===== config.mk =====
export PLATFORM = asap7
export DESIGN_NAME = uart_rx_stim
export DESIGN_NICKNAME = d
export VERILOG_FILES = /design/src/rtl/uart_rx_stim.sv
export SDC_FILE = /design/constraint.sdc
export NUM_CORES = 1
export LEC_CHECK = 0
export BUFFER_PORTS_ARGS = -buffer_cell BUFx4_ASAP7_75t_R
export CORE_ASPECT_RATIO = 0.6
export CORE_UTILIZATION = 35
export CORNER = BC
export CTS_BUF_LIST = BUFx2_ASAP7_75t_R BUFx4_ASAP7_75t_R BUFx8_ASAP7_75t_R
export CTS_CLUSTER_DIAMETER = 8
export DETAILED_ROUTE_END_ITERATION = 8
export PLACE_DENSITY = 0.53
export SKIP_CTS_REPAIR_TIMING = 1
export SYNTH_ARGS = -nofsm -noshare
export SYNTH_HDL_FRONTEND = slang
export SYNTH_SLANG_ARGS = --single-unit

===== constraint.sdc =====
# times in ps, capacitances in fF
create_clock -name REF_CLK -period 350 [get_ports REF_CLK]
set_clock_uncertainty 20 [all_clocks]
set_input_delay 35 -clock REF_CLK [delete_from_list [all_inputs] [get_ports REF_CLK]]
set_output_delay 35 -clock REF_CLK [all_outputs]
set_load 0.5 [all_outputs]

===== src/rtl/uart_rx_stim.sv =====
// UART frame generator for the system RX line: buffered parallel words are
// serialized as start, data LSB first, optional parity, stop at PRESCALE cycles per bit.
module uart_rx_stim #(
  parameter int DATA_WIDTH = 8,
  parameter int PRESCALE_W = 6,
  parameter int FIFO_DEPTH = 4
) (
  input  logic                  REF_CLK,
  input  logic                  RST_REF,
  input  logic [DATA_WIDTH-1:0] DATA_IN,
  input  logic                  DATA_VLD,
  output logic                  DATA_RDY,
  input  logic                  PAR_EN,
  input  logic                  PAR_TYP,
  input  logic [PRESCALE_W-1:0] PRESCALE,
  output logic                  RX_OUT,
  output logic                  busy,
  output logic [3:0]            frame_cnt
);

  localparam int PTR_W = $clog2(FIFO_DEPTH);
  localparam int CNT_W = PTR_W + 1;
  localparam int BIT_W = (DATA_WIDTH > 1) ? $clog2(DATA_WIDTH) : 1;

  typedef enum logic [2:0] {IDLE, START, DATA, PARITY, STOP} state_t;

  // ---------------------------------------------------------------- FIFO
  logic [DATA_WIDTH-1:0] fifo_mem [FIFO_DEPTH];
  logic [PTR_W-1:0]      wr_ptr, rd_ptr;
  logic [CNT_W-1:0]      fifo_cnt;
  logic                  full, empty, push, pop;
  logic [DATA_WIDTH-1:0] head;

  assign full     = (fifo_cnt == CNT_W'(FIFO_DEPTH));
  assign empty    = (fifo_cnt == '0);
  assign push     = DATA_VLD && !full;
  assign DATA_RDY = !full;
  assign head     = fifo_mem[rd_ptr];

  always_ff @(posedge REF_CLK) begin
    if (push) fifo_mem[wr_ptr] <= DATA_IN;
  end

  always_ff @(posedge REF_CLK or negedge RST_REF) begin
    if (!RST_REF) begin
      wr_ptr   <= '0;
      rd_ptr   <= '0;
      fifo_cnt <= '0;
    end else begin
      if (push) wr_ptr <= wr_ptr + PTR_W'(1);
      if (pop)  rd_ptr <= rd_ptr + PTR_W'(1);
      case ({push, pop})
        2'b10:   fifo_cnt <= fifo_cnt + CNT_W'(1);
        2'b01:   fifo_cnt <= fifo_cnt - CNT_W'(1);
        default: fifo_cnt <= fifo_cnt;
      endcase
    end
  end

  // ----------------------------------------------------------- serializer
  state_t                state_q, state_d;
  logic [DATA_WIDTH-1:0] shift_q, shift_d;
  logic [PRESCALE_W-1:0] tick_q, tick_d;
  logic [PRESCALE_W-1:0] period_q, period_d;
  logic [BIT_W-1:0]      bit_q, bit_d;
  logic                  par_en_q, par_en_d;
  logic                  par_bit_q, par_bit_d;
  logic                  rx_d, busy_d;
  logic [3:0]            fcnt_d;
  logic                  bit_end, last_bit;

  assign bit_end  = (tick_q == period_q - PRESCALE_W'(1));
  assign last_bit = (bit_q == BIT_W'(DATA_WIDTH - 1));

  always_ff @(posedge REF_CLK or negedge RST_REF) begin
    if (!RST_REF) begin
      state_q   <= IDLE;
      shift_q   <= '0;
      tick_q    <= '0;
      period_q  <= PRESCALE_W'(1);
      bit_q     <= '0;
      par_en_q  <= 1'b0;
      par_bit_q <= 1'b0;
      RX_OUT    <= 1'b1;
      busy      <= 1'b0;
      frame_cnt <= '0;
    end else begin
      state_q   <= state_d;
      shift_q   <= shift_d;
      tick_q    <= tick_d;
      period_q  <= period_d;
      bit_q     <= bit_d;
      par_en_q  <= par_en_d;
      par_bit_q <= par_bit_d;
      RX_OUT    <= rx_d;
      busy      <= busy_d;
      frame_cnt <= fcnt_d;
    end
  end

  // RX_OUT is registered, so each branch drives the level of the bit that starts on this edge.
  always_comb begin
    state_d   = state_q;
    shift_d   = shift_q;
    tick_d    = tick_q + PRESCALE_W'(1);
    period_d  = period_q;
    bit_d     = bit_q;
    par_en_d  = par_en_q;
    par_bit_d = par_bit_q;
    rx_d      = RX_OUT;
    busy_d    = busy;
    fcnt_d    = frame_cnt;
    pop       = 1'b0;

    case (state_q)
      IDLE: begin
        tick_d = '0;
        rx_d   = 1'b1;
        busy_d = 1'b0;
        if (!empty) pop = 1'b1;
      end
      START: begin
        if (bit_end) begin
          tick_d  = '0;
          state_d = DATA;
          rx_d    = shift_q[0];
        end
      end
      DATA: begin
        if (bit_end) begin
          tick_d = '0;
          if (last_bit) begin
            if (par_en_q) begin
              state_d = PARITY;
              rx_d    = par_bit_q;
            end else begin
              state_d = STOP;
              rx_d    = 1'b1;
            end
          end else begin
            bit_d   = bit_q + BIT_W'(1);
            shift_d = shift_q >> 1;
            rx_d    = shift_q[1];
          end
        end
      end
      PARITY: begin
        if (bit_end) begin
          tick_d  = '0;
          state_d = STOP;
          rx_d    = 1'b1;
        end
      end
      STOP: begin
        if (bit_end) begin
          fcnt_d = frame_cnt + 4'd1;
          if (!empty) begin
            pop = 1'b1;
          end else begin
            state_d = IDLE;
            tick_d  = '0;
            rx_d    = 1'b1;
            busy_d  = 1'b0;
          end
        end
      end
      default: state_d = IDLE;
    endcase

    // Frame start: configuration is sampled only here, so mid-frame changes are ignored.
    if (pop) begin
      state_d   = START;
      shift_d   = head;
      par_en_d  = PAR_EN;
      par_bit_d = (^head) ^ PAR_TYP;
      period_d  = (PRESCALE == '0) ? PRESCALE_W'(1) : PRESCALE;
      tick_d    = '0;
      bit_d     = '0;
      rx_d      = 1'b0;
      busy_d    = 1'b1;
    end
  end

endmodule


==> results of run 1 <==
[cells in the mapped netlist (all sizes together) (5+ instances only)]
library cell | n | share of area, %
AO21 | 52 | 8.0
DFFASRHQN | 41 | 27
NOR2 | 40 | 6.2
DFFHQN | 32 | 16
INV | 31 | 2.4
AND2 | 22 | 3.4
AND3 | 22 | 3.4
BUF | 20 | 2.9
OR3 | 17 | 2.6
NAND2 | 16 | 2.5
XNOR2 | 16 | 4.6
AOI211 | 11 | 3.4
OAI21 | 11 | 2.3
AO211 | 8 | 3.3
OA211 | 8 | 1.6
OA21 | 8 | 1.4
OR2 | 8 | 1.2
XOR2 | 6 | 1.7
AOI21 | 5 | 1.0
[worst max-delay path, cell delays in order, from the launching register on]
cell	delay, ps
DFFASRHQNx1_ASAP7_75t_R	57
AND4x2_ASAP7_75t_R	38
XNOR2x1_ASAP7_75t_R	17
OR3x1_ASAP7_75t_R	17
AOI221x1_ASAP7_75t_R	18
BUFx3_ASAP7_75t_R	25
OAI21x1_ASAP7_75t_R	47
AO221x1_ASAP7_75t_R	42
NAND3x1_ASAP7_75t_R	7
[cells in the final DEF, fill, tap and decap left out, types with 2 or more instances in the layout]
cell / count
DFFHQNx1_ASAP7_75t_R: 32
OA21x2_ASAP7_75t_R: 8
OR3x1_ASAP7_75t_R: 17
OR2x2_ASAP7_75t_R: 8
BUFx3_ASAP7_75t_R: 4
NAND3x1_ASAP7_75t_R: 2
BUFx4_ASAP7_75t_R: 34
OR4x1_ASAP7_75t_R: 3
NOR2x1_ASAP7_75t_R: 40
AO21x1_ASAP7_75t_R: 52
BUFx2_ASAP7_75t_R: 34
XNOR2x1_ASAP7_75t_R: 2
AND4x1_ASAP7_75t_R: 3
AO211x2_ASAP7_75t_R: 8
DFFASRHQNx1_ASAP7_75t_R: 41
AND2x2_ASAP7_75t_R: 22
NAND2x1_ASAP7_75t_R: 16
AOI211x1_ASAP7_75t_R: 11
AND3x1_ASAP7_75t_R: 22
XNOR2x2_ASAP7_75t_R: 14
AND5x1_ASAP7_75t_R: 2
OA211x2_ASAP7_75t_R: 8
TIEHIx1_ASAP7_75t_R: 41
INVx1_ASAP7_75t_R: 32
AOI21x1_ASAP7_75t_R: 5
AO221x1_ASAP7_75t_R: 2
INVx3_ASAP7_75t_R: 3
OAI21x1_ASAP7_75t_R: 11
XOR2x2_ASAP7_75t_R: 6
[worst max-delay path by stage]
stage | to | cells past startpoint | slack [ps] | from
final | fifo_cnt[1]$_DFFE_PN0P_ | 8 | 54 | period_q[1]$_DFFE_PN0P_
after global routing | fifo_cnt[1]$_DFFE_PN0P_ | 8 | 43 | period_q[1]$_DFFE_PN0P_
after CTS | fifo_cnt[1]$_DFFE_PN0P_ | 8 | 55 | period_q[1]$_DFFE_PN0P_
after detailed placement | fifo_cnt[1]$_DFFE_PN0P_ | 8 | 59 | period_q[1]$_DFFE_PN0P_
after global placement | fifo_cnt[1]$_DFFE_PN0P_ | 8 | 63 | period_q[2]$_DFFE_PN0P_
after floorplan | fifo_cnt[1]$_DFFE_PN0P_ | 8 | 91 | period_q[2]$_DFFE_PN0P_
[metrics by stage]
| stage | cell area, um^2 | setup slack, ps | cells | power [mW] |
|---|---|---|---|---|
| after floorplan | 58.6 | 91.1 | 434 | 1.61 |
| after global placement | 62.0 | 62.6 | 515 | 1.69 |
| after detailed placement | 62.0 | 59.3 | 515 | 1.70 |
| after CTS | 63.4 | 55.0 | 530 | 1.89 |
| after global routing | 65.8 | 43.2 | 564 | 1.96 |
| final | 65.8 | 54.0 | 564 | 1.89 |
[layer usage]
metal / track usage (%) / vias up / share of wire [%]
M1: - / 1486 / -
M2: 16.4 / 2132 / 51
M3: 9.49 / 165 / 40
M4: 1.81 / 29 / 6.0
M5: 1.77 / 0 / 2.9
M6: 0 / 0 / 0
M7: 0 / - / 0
[cell type report]
type | count | share of cell area (%)
Clock buffer | 10 | 1.66
Clock inverter | 5 | 0.465
Inverter | 31 | 2.08
Multi-Input combinational cell | 269 | 43.9
Sequential cell | 73 | 37.8
Tap cell | 72 | 3.19
Tie cell | 41 | 2.72
Timing Repair Buffer | 63 | 8.17
[flip-flops by register name, indices dropped and copies added (netlist names)]
signal,count
fifo_cnt,3
busy,1
tick_q,6
shift_q,8
bit_q,3
fifo_mem,32
period_q,6
frame_cnt,4
par_bit_q,1
wr_ptr,2
RX_OUT,1
rd_ptr,2
state_q,3
par_en_q,1
[power by group through the flow]
stage	Combinational [mW]	Clock [mW]	Sequential, mW
finish	1.01	0.191	0.690
floorplan	0.936	0	0.672
global placement	0.995	0	0.699
CTS	1.00	0.196	0.690
global route	1.06	0.205	0.702
detailed placement	1.00	0	0.698
[logic make-up (layout without fill, tap and decap cells)]
kind of cell	after synthesis	in the layout	share of synthesized area, %
xor+xnor	22	22	6.26
flops	73	73	43.8
simple gates	138	138	22.0
fa+ha+maj	1	1	0.231
compound gates	108	108	22.4
other cells	1	41	0.0770
buf+inv	51	109	5.28
==> Flow_metrics.wiki, run 1 <==
{| class="wikitable"
! Metric !! Value
|-
| Share of async-settable or async-resettable flops after synthesis || 56.2%
|-
| Area used by multi-input combinational logic || 28.9 um^2
|-
| Row count || 36
|-
| DRC violation total after the first TritonRoute iteration || 113
|-
| Worst-skew pair later-pin latency || 47 ps
|-
| Leak pwr || 34.1 nW
|-
| Switching pwr || 736 uW
|-
| Routed wire per std cell || 1.89 um
|-
| Cell depth of the worst hold path || 5
|-
| H-tree lvl count || 3
|-
| Worst voltage drop across the vdd grid || 5.68 mV
|-
| Die Width || 18.5 um
|-
| Total M4 wirelength after detailed routing || 64 um
|-
| Max Fanout on Critical Path || 14
|-
| Cell area after technology mapping || 56.8 um^2
|-
| Capture endpoint of the worst hold path || fifo_mem[0][5]$_DFFE_PP_
|-
| Worst max-slew margin expressed relative to the limit || 57.2%
|-
| Number of I/O pins || 26
|-
| Reg2reg setup slack || 54 ps
|-
| Final setup violating endpoints || 0
|-
| Total area of sequential cells || 24.9 um^2
|-
| Total congestion overflow || 0
|-
| Average size of a mapped cell || 0.144 um^2
|-
| Clock network fraction of design power || 10.1%
|-
| Switching share of total power || 38.9%
|-
| RSZ-0062 raised after global routing || no
|-
| Worst R2R Start || period_q[1]$_DFFE_PN0P_
|-
| Cts bufs inserted || 9
|-
| Arrival @ worst endpoint || 319 ps
|-
| First-pass GRT wire length || 1.66 mm
|-
| Share of synthesized area occupied by flip-flops and latches || 43.8%
|-
| Clock transition time at the flip-flop clock pins of the worst setup and hold paths || 18 ps
|-
| Worst min-delay path class || in2reg
|-
| Post-DP HPWL || 732 um
|-
| Initial Utilization || 35.6%
|-
| Global-route total usage across every layer || 5.96%
|-
| M3 WL || 424 um
|-
| Buffer levels on the longest clock path || 2
|-
| Die Footprint || 219 um^2
|-
| Routed wire length || 1.06 mm
|-
| Fin. Hold Viols || 0
|-
| CTS tree || done
|-
| Number of warnings reported in the yosys synthesis log || 1
|-
| Min Hold Slack || 6.44 ps
|-
| Final period util || 84.6%
|-
| Fraction of layout instances using a drive strength above 1 || 31.1%
|-
| Proportion of power drawn by combinational gates || 53.4%
|-
| Number of antenna diodes || 0
|-
| Total number of nets in the final design || 507
|-
| Power per cell area || 28700 mW/mm^2
|-
| Data required, critical path || 373 ps
|-
| Filler instances || 812
|-
| CORE AREA || 160 um^2
|-
| Number of violations of the max-capacitance limit || 0
|-
| Element type at the critical path end || flop
|-
| Cell count after synthesis || 394
|-
| Cell-internal power || 1.15 mW
|-
| Total of buffers placed on input and output ports || 25
|-
| Clock tree root buffer cell || BUFx4_ASAP7_75t_R
|-
| Min cycle time layout || 296 ps
|-
| Critical path class || reg2reg
|-
| Highest Clock Rate || 3380 MHz
|-
| Startpoint type of the worst setup path || flop
|-
| Critical register-to-register path endpoint || fifo_cnt[1]$_DFFE_PN0P_
|-
| Post-route ant nets || 0
|-
| Maximum number of pins on one net before global-route repair || 42
|-
| Run status || completed
|-
| Top FF cell, synth || DFFASRHQNx1_ASAP7_75t_R
|-
| Share of total power in sequential cells || 36.5%
|-
| Vias || 3812
|-
| Transition at the pin with the smallest max-transition slack || 137 ps
|-
| Detailed-routing iteration count for the pre-antenna-repair pass || 4
|-
| M2 WL || 543 um
|-
| Unique cell type count in the Yosys netlist || 36
|-
| Routability Congestion || 0.584
|-
| Area growth from synthesis to layout || 15.8%
|-
| Number of DRC violations after detailed routing || 0
|-
| Number of synthesized register bits || 73
|-
| Launch instance of the worst min-delay path || DATA_IN[5]
|-
| Via count of the first global-routing pass || 3280
|-
| Routed via count divided by cell count || 6.76
|-
| Final core utilization || 41.3%
|-
| TritonCTS Sinks || 73
|-
| Vertical extent of the die || 11.9 um
|-
| Max-slew violation total from the final report || 0
|-
| Worst Reg-to-Reg Cells || 8
|-
| Post-route setup TNS || 0 ps
|}
(Power assumes the default switching activity.)
==> run 2: changes to the inputs <==
--- a/config.mk
+++ b/config.mk
@@ -12,7 +12,7 @@
 export CTS_BUF_LIST = BUFx2_ASAP7_75t_R BUFx4_ASAP7_75t_R BUFx8_ASAP7_75t_R
 export CTS_CLUSTER_DIAMETER = 8
 export DETAILED_ROUTE_END_ITERATION = 8
-export PLACE_DENSITY = 0.53
+export PLACE_DENSITY = 0.55
 export SKIP_CTS_REPAIR_TIMING = 1
 export SYNTH_ARGS = -nofsm -noshare
 export SYNTH_HDL_FRONTEND = slang
==> constraint.sdc (replaced) <==
# times in ps, capacitances in fF
create_clock -name REF_CLK -period 250 [get_ports REF_CLK]
set_clock_uncertainty 20 [all_clocks]
set_input_delay 25 -clock REF_CLK [delete_from_list [all_inputs] [get_ports REF_CLK]]
set_output_delay 25 -clock REF_CLK [all_outputs]
set_load 0.5 [all_outputs]
==> run 2 against run 1 <==
Compared with the run above: the run now ends with negative setup slack unresolved; critical endpoint unchanged; final area increased by 8.7%; hold slack got worse by 4.4 ps; power increased by 54%; first-iteration DRC count decreased by 29%; sequential power increased by 35%; global-route usage increased by 0.079 points; register-to-register slack got worse by 76 ps; critical path depth increased by 2; count of clock-buffer cells in the layout increased by 1; fmax increased by 9.0%; critical path type unchanged.
==> Flow_metrics.wiki, run 2 (synthesis results as in run 1) <==
{| class="wikitable"
! Metric !! Value
|-
| Failing checks || negative setup slack
|-
| Data required, critical path || 263 ps (was 373 ps)
|-
| Worst Reg-to-Reg Cells || 10 (was 8)
|-
| Most frequent standard cell in the layout excluding fill and tap cells || AO21x1_ASAP7_75t_R (unchanged)
|-
| TritonCTS Sinks || 73 (unchanged)
|-
| Buffer levels on the longest clock path || 2 (unchanged)
|-
| Total congestion overflow || 0 (unchanged)
|-
| Cell depth of the worst hold path || 4 (was 5)
|-
| Leak pwr || 40.3 nW (was 34.1 nW)
|-
| Fraction of layout instances using a drive strength above 1 || 39.2% (was 31.1%)
|-
| Total of buffers placed on input and output ports || 25 (unchanged)
|-
| Startpoint type of the worst setup path || flop (unchanged)
|-
| CTS tree || done (unchanged)
|-
| Summed area of non-filler cells in the final layout || 71.6 um^2 (was 65.8 um^2)
|-
| Max-slew violation total from the final report || 0 (unchanged)
|-
| Initial Utilization || 35.6% (unchanged)
|-
| Post-DP HPWL || 771 um (was 732 um)
|-
| Max Fanout on Critical Path || 7 (was 14)
|-
| Setup slack after layout || -21.7 ps (was 54.0 ps)
|-
| Arrival @ worst endpoint || 285 ps (was 319 ps)
|-
| Total number of nets in the final design || 558 (was 507)
|-
| Worst R2R Start || period_q[2]$_DFFE_PN0P_ (was period_q[1]$_DFFE_PN0P_)
|-
| Min cycle time layout || 272 ps (was 296 ps)
|-
| Worst-skew pair later-pin latency || 48 ps (was 47 ps)
|-
| Power per cell area || 40700 mW/mm^2 (was 28700 mW/mm^2)
|-
| Number of I/O pins || 26 (unchanged)
|-
| Max reg flops || 32 (unchanged)
|-
| Vias || 3988 (was 3812)
|-
| Min Hold Slack || 1.99 ps (was 6.44 ps)
|-
| Transition at the pin with the smallest max-transition slack || 134 ps (was 137 ps)
|-
| Capture endpoint of the worst hold path || fifo_mem[1][2]$_DFFE_PP_ (was fifo_mem[0][5]$_DFFE_PP_)
|-
| Die Width || 18.5 um (unchanged)
|-
| Top Registers || fifo_mem: 32 flops, shift_q: 8 flops (unchanged)
|-
| Launch instance of the worst min-delay path || DATA_IN[2] (was DATA_IN[5])
|-
| Clock transition time at the flip-flop clock pins of the worst setup and hold paths || 19 ps (was 18 ps)
|-
| Worst Setup SP || period_q[2]$_DFFE_PN0P_ (was period_q[1]$_DFFE_PN0P_)
|-
| Final core utilization || 44.9% (was 41.3%)
|-
| CORE AREA || 160 um^2 (unchanged)
|-
| Filler instances || 818 (was 812)
|-
| Highest Clock Rate || 3680 MHz (was 3380 MHz)
|-
| Area growth from synthesis to layout || 26.0% (was 15.8%)
|-
| DRC violation total after the first TritonRoute iteration || 80 (was 113)
|-
| Via count of the first global-routing pass || 3467 (was 3280)
|-
| Number of violations of the max-capacitance limit || 0 (unchanged)
|-
| Die Footprint || 219 um^2 (unchanged)
|-
| Maximum number of pins on one net before global-route repair || 42 (unchanged)
|-
| Routed wire length || 1.09 mm (was 1.06 mm)
|-
| Routability Congestion || 0.576 (was 0.584)
|-
| Post-route ant nets || 0 (unchanged)
|-
| Routed via count divided by cell count || 6.47 (was 6.76)
|-
| Global-route total usage across every layer || 6.04% (was 5.96%)
|-
| Worst max-slew margin expressed relative to the limit || 58.1% (was 57.2%)
|-
| Clock tree root buffer cell || BUFx4_ASAP7_75t_R (unchanged)
|-
| Number of antenna diodes || 0 (unchanged)
|-
| Cts bufs inserted || 9 (unchanged)
|-
| Commonest non-fill, non-tap cells in the layout || 50 x AO21x1_ASAP7_75t_R, 41 x DFFASRHQNx1_ASAP7_75t_R, 41 x TIEHIx1_ASAP7_75t_R, 41 x BUFx2_ASAP7_75t_R, 40 x NOR2x1_ASAP7_75t_R (was 52 x AO21x1_ASAP7_75t_R, 41 x DFFASRHQNx1_ASAP7_75t_R, 41 x TIEHIx1_ASAP7_75t_R)
|-
| Worst min-delay path class || in2reg (unchanged)
|-
| Routed wire per std cell || 1.77 um (was 1.89 um)
|-
| First-pass GRT wire length || 1.67 mm (was 1.66 mm)
|-
| Vertical extent of the die || 11.9 um (unchanged)
|-
| Reg2reg setup slack || -22 ps (was 54 ps)
|-
| Critical register-to-register path endpoint || fifo_cnt[1]$_DFFE_PN0P_ (unchanged)
|-
| Row count || 36 (unchanged)
|-
| Worst voltage drop across the vdd grid || 8.08 mV (was 5.68 mV)
|-
| Element type at the critical path end || flop (unchanged)
|-
| Final period util || 109% (was 84.6%)
|-
| RSZ-0062 raised after global routing || yes (was no)
|-
| Critical path class || reg2reg (unchanged)
|-
| Post-place instance area || 65.6 um^2 (was 62.0 um^2)
|-
| Detailed-routing iteration count for the pre-antenna-repair pass || 3 (was 4)
|-
| H-tree lvl count || 3 (unchanged)
|-
| Final setup violating endpoints || 33 (was 0)
|-
| Number of DRC violations after detailed routing || 0 (unchanged)
|-
| Top register by number of flip-flops || fifo_mem (unchanged)
|-
| Run status || finished with violations (was completed)
|-
| Fin. Hold Viols || 0 (unchanged)
|}
[run 2: layout make-up]
class,instances,area [um^2],area share (%)
timing repair buffer,113,10.4,14.5
clock inverter,5,0.365,0.509
multi-input combinational,270,29.5,41.2
inverter,31,1.37,1.91
clock buffer,11,1.27,1.77
sequential,73,24.9,34.7
tap,72,2.10,2.93
tie,41,1.79,2.51
[run 2: metal layers]
| metal | share of wire, % | global-route usage [%] | wire [um] | vias to the layer above |
|---|---|---|---|---|
| M1 | - | - | - | 1591 |
| M2 | 48 | 15.6 | 528 | 2203 |
| M3 | 43 | 10.4 | 466 | 169 |
| M4 | 6.7 | 2.13 | 73 | 25 |
| M5 | 2.3 | 1.50 | 25 | 0 |
| M6 | 0 | 0 | 0 | 0 |
| M7 | 0 | 0 | 0 | - |
[run 2: power by group]
part / internal (mW) / total, mW / switching, mW
clock: 0.132 / 0.295 / 0.163
sequential: 0.759 / 0.932 / 0.173
combinational: 0.930 / 1.69 / 0.759
total: 1.82 / 2.92 / 1.09
[run 2: how the worst max path moves through the flow]
stage	to	slack, ps	depth (start not counted)
4_1_cts	shift_q[0]$_DFFE_PN0P_	-25	9
5_1_grt	shift_q[0]$_DFFE_PN0P_	-31	10
3_3_place_gp	period_q[0]$_DFFE_PN1P_	-19	9
6_report	fifo_cnt[1]$_DFFE_PN0P_	-22	10
2_1_floorplan	par_bit_q$_DFFE_PN0P_	-7	9
3_5_place_dp	period_q[0]$_DFFE_PN1P_	-22	9
[run 2: critical path, cell delays in order (launching register included)]
cell                     delay [ps]
DFFASRHQNx1_ASAP7_75t_R          55
XOR2x2_ASAP7_75t_R               32
AND5x2_ASAP7_75t_R               30
NOR2x1_ASAP7_75t_R               11
AOI221x1_ASAP7_75t_R             16
BUFx6f_ASAP7_75t_R               17
BUFx12f_ASAP7_75t_R              13
OAI21x1_ASAP7_75t_R              11
BUFx6f_ASAP7_75t_R               17
AO221x1_ASAP7_75t_R              24
NAND3x1_ASAP7_75t_R               9
[run 2: stage by stage]
| step | setup TNS (ps) | cells | total power [mW] | setup slack (ps) |
|---|---|---|---|---|
| detailed placement | -444 | 552 | 2.55 | -22.1 |
| finish | -441 | 616 | 2.92 | -21.7 |
| floorplan | -30.9 | 434 | 2.25 | -6.69 |
| global placement | -356 | 552 | 2.54 | -19.0 |
| global route | -687 | 616 | 3.02 | -30.6 |
| CTS | -559 | 568 | 2.85 | -24.5 |
==> run 3: changes to the inputs <==
==> constraint.sdc (replaced) <==
# times in ps, capacitances in fF
create_clock -name REF_CLK -period 250 [get_ports REF_CLK]
set_clock_uncertainty 20 [all_clocks]
set_input_delay 37.5 -clock REF_CLK [delete_from_list [all_inputs] [get_ports REF_CLK]]
set_output_delay 37.5 -clock REF_CLK [all_outputs]
set_load 0.5 [all_outputs]
==> run 3 against run 2 <==
Compared with the run above: the run still ends with negative setup slack unresolved; non-clock buffer count is 9 lower; routed wire length up 0.64%; clock power about the same; critical path type unchanged; largest power group unchanged.
==> Flow_metrics.wiki, run 3 (synthesis results as in run 1) <==
{| class="wikitable"
! Metric !! Value
|-
| Critical register-to-register path endpoint || fifo_cnt[1]$_DFFE_PN0P_ (unchanged)
|-
| Min cycle time layout || 272 ps (about the same)
|-
| Row count || 36 (unchanged)
|-
| Setup slack after layout || -21.6 ps (was -21.7 ps)
|-
| Data required, critical path || 263 ps (about the same)
|-
| Buffer levels on the longest clock path || 2 (unchanged)
|-
| Worst-skew pair later-pin latency || 48 ps (about the same)
|-
| Most frequent standard cell in the layout excluding fill and tap cells || AO21x1_ASAP7_75t_R (unchanged)
|-
| Highest cell delay on the worst timing path || 55 ps (about the same)
|-
| Routed via count divided by cell count || 6.57 (was 6.47)
|-
| Reg2reg setup slack || -22 ps (about the same)
|-
| CORE AREA || 160 um^2 (unchanged)
|-
| Worst max-slew margin expressed relative to the limit || 61.0% (was 58.1%)
|-
| Worst Setup SP || period_q[2]$_DFFE_PN0P_ (unchanged)
|-
| Post-route ant nets || 0 (unchanged)
|-
| RSZ-0062 raised after global routing || yes (unchanged)
|-
| H-tree lvl count || 3 (unchanged)
|-
| Run status || finished with violations (unchanged)
|-
| Total of buffers placed on input and output ports || 25 (unchanged)
|-
| Die Width || 18.5 um (unchanged)
|-
| Number of DRC violations after detailed routing || 0 (unchanged)
|-
| Top Usage Layer GRT || M2 (unchanged)
|-
| Final period util || 109% (about the same)
|-
| Element type at the critical path end || flop (unchanged)
|-
| Total number of nets in the final design || 549 (was 558)
|-
| Vertical extent of the die || 11.9 um (unchanged)
|-
| Summed area of non-filler cells in the final layout || 70.9 um^2 (was 71.6 um^2)
|-
| Setup slack at placement || -22.1 ps (unchanged)
|-
| Min Hold Slack || 1.54 ps (was 1.99 ps)
|-
| Total M4 wirelength after detailed routing || 79 um (was 73 um)
|-
| Vias || 3991 (was 3988)
|-
| Clock transition time at the flip-flop clock pins of the worst setup and hold paths || 19 ps (about the same)
|-
| Routability Congestion || 0.576 (unchanged)
|-
| Worst R2R Start || period_q[2]$_DFFE_PN0P_ (unchanged)
|-
| GR Layer Usage M2 || 15.6% (unchanged)
|-
| Total area of sequential cells || 24.9 um^2 (unchanged)
|-
| Failing checks || negative setup slack (unchanged)
|-
| CTS tree || done (unchanged)
|-
| M4 Resource Use GR || 2.13% (unchanged)
|-
| Fin. Hold Viols || 0 (unchanged)
|-
| Critical path destination || fifo_cnt[1]$_DFFE_PN0P_ (unchanged)
|-
| Top Registers || fifo_mem: 32 flops, shift_q: 8 flops (unchanged)
|-
| First-pass GRT wire length || 1.67 mm (unchanged)
|-
| Critical path class || reg2reg (unchanged)
|-
| Routing usage on M3 || 10.4% (unchanged)
|-
| Transition at the pin with the smallest max-transition slack || 125 ps (was 134 ps)
|-
| Cell-by-cell trace of the critical path || XOR2x2, AND5x2, NOR2x1, AOI221x1, BUFx6f, BUFx12f, OAI21x1, BUFx6f, AO221x1, NAND3x1 (unchanged)
|-
| Worst min-delay path class || in2reg (unchanged)
|-
| Maximum number of pins on one net before global-route repair || 42 (unchanged)
|-
| Max Fanout on Critical Path || 7 (unchanged)
|-
| Clock tree root buffer cell || BUFx4_ASAP7_75t_R (unchanged)
|-
| Detailed-routing iteration count for the pre-antenna-repair pass || 3 (unchanged)
|-
| Worst Reg-to-Reg Cells || 10 (unchanged)
|-
| Global-route total usage across every layer || 6.04% (unchanged)
|-
| Startpoint type of the worst setup path || flop (unchanged)
|-
| Worst voltage drop across the vdd grid || 8.08 mV (about the same)
|-
| Final setup violating endpoints || 33 (unchanged)
|-
| Top register by number of flip-flops || fifo_mem (unchanged)
|-
| Fraction of layout instances using a drive strength above 1 || 38.1% (was 39.2%)
|-
| Number of violations of the max-capacitance limit || 0 (unchanged)
|-
| Filler instances || 814 (was 818)
|-
| Highest Clock Rate || 3680 MHz (about the same)
|-
| Top cell by count, worst path || BUFx6f_ASAP7_75t_R (unchanged)
|-
| TritonCTS Sinks || 73 (unchanged)
|-
| Number of I/O pins || 26 (unchanged)
|-
| Routed wire length || 1.10 mm (was 1.09 mm)
|-
| Area used by multi-input combinational logic || 29.5 um^2 (unchanged)
|-
| Via count of the first global-routing pass || 3467 (unchanged)
|-
| Number of antenna diodes || 0 (unchanged)
|-
| Cts bufs inserted || 9 (unchanged)
|-
| Cell with the largest stage delay on the worst path || DFFASRHQNx1_ASAP7_75t_R (unchanged)
|-
| M3 WL || 469 um (was 466 um)
|-
| Arrival @ worst endpoint || 285 ps (about the same)
|-
| Total congestion overflow || 0 (unchanged)
|-
| Die Footprint || 219 um^2 (unchanged)
|-
| Post-DP HPWL || 771 um (unchanged)
|-
| Initial Utilization || 35.6% (unchanged)
|-
| Max reg flops || 32 (unchanged)
|-
| Max-slew violation total from the final report || 0 (unchanged)
|-
| Power per cell area || 41100 mW/mm^2 (was 40700 mW/mm^2)
|-
| DRC violation total after the first TritonRoute iteration || 80 (unchanged)
|-
| Area growth from synthesis to layout || 24.8% (was 26.0%)
|-
| Commonest non-fill, non-tap cells in the layout || 50 x AO21x1_ASAP7_75t_R, 41 x DFFASRHQNx1_ASAP7_75t_R, 41 x TIEHIx1_ASAP7_75t_R (was 50 x AO21x1_ASAP7_75t_R, 41 x DFFASRHQNx1_ASAP7_75t_R, 41 x TIEHIx1_ASAP7_75t_R, 41 x BUFx2_ASAP7_75t_R, 40 x NOR2x1_ASAP7_75t_R)
|-
| Post-place instance area || 65.6 um^2 (unchanged)
|-
| Leak pwr || 40.0 nW (was 40.3 nW)
|-
| M2 WL || 527 um (was 528 um)
|-
| Routed wire per std cell || 1.81 um (was 1.77 um)
|}
[run 3: layout make-up]
type | instances | share of cell area [%]
inverters | 31 | 1.93
flip-flops and latches | 73 | 35.1
tie cells | 41 | 2.53
multi-input cells | 270 | 41.5
clock buffers | 11 | 1.79
well taps | 72 | 2.96
repair buffers | 104 | 13.7
clock inverters | 5 | 0.514
[run 3: how the worst min path moves through the flow]
stage	slack, ps	endpoint	start	cells after the start
floorplan	-8	RX_OUT$_DFFE_PN1P_	RST_REF	0
global placement	18	shift_q[7]$_DFFE_PN0P_	shift_q[7]$_DFFE_PN0P_	1
detailed placement	19	shift_q[7]$_DFFE_PN0P_	shift_q[7]$_DFFE_PN0P_	1
CTS	-18	busy$_DFFE_PN0P_	RST_REF	1
global route	0.1	fifo_mem[2][3]$_DFFE_PP_	DATA_IN[3]	3
finish	2	fifo_mem[2][5]$_DFFE_PP_	DATA_IN[5]	3
[run 3: where the power goes]
group | internal, mW | switching, mW
registers | 0.759 | 0.172
clock network | 0.132 | 0.163
logic | 0.928 | 0.758
[run 3: critical path, delay by kind of cell, from the launching register on]
kind	cells	cell delay [ps]
AOI/OAI and AO/OA	3	51
xor gates and xnor gates	1	32
buffers and inverters	3	48
DFF	1	55
and+or+nand+nor	3	50
[run 3: metrics by stage]
step / total power [mW] / std cells / util [%] / setup TNS [ps]
after global placement: 2.54 / 552 / 41.1 / -356
after floorplan: 2.25 / 434 / - / -30.9
after CTS: 2.85 / 568 / 42.1 / -559
after global routing: 3.02 / 607 / 44.5 / -687
after detailed placement: 2.55 / 552 / 41.1 / -444
final: 2.91 / 607 / 44.5 / -445
[run 3: routing by layer]
layer	vias to the layer above	part of all wire, %
M4	25	7.2
M5	0	2.2
M1	1573	-
M7	-	0
M6	0	0
M3	178	43
M2	2215	48
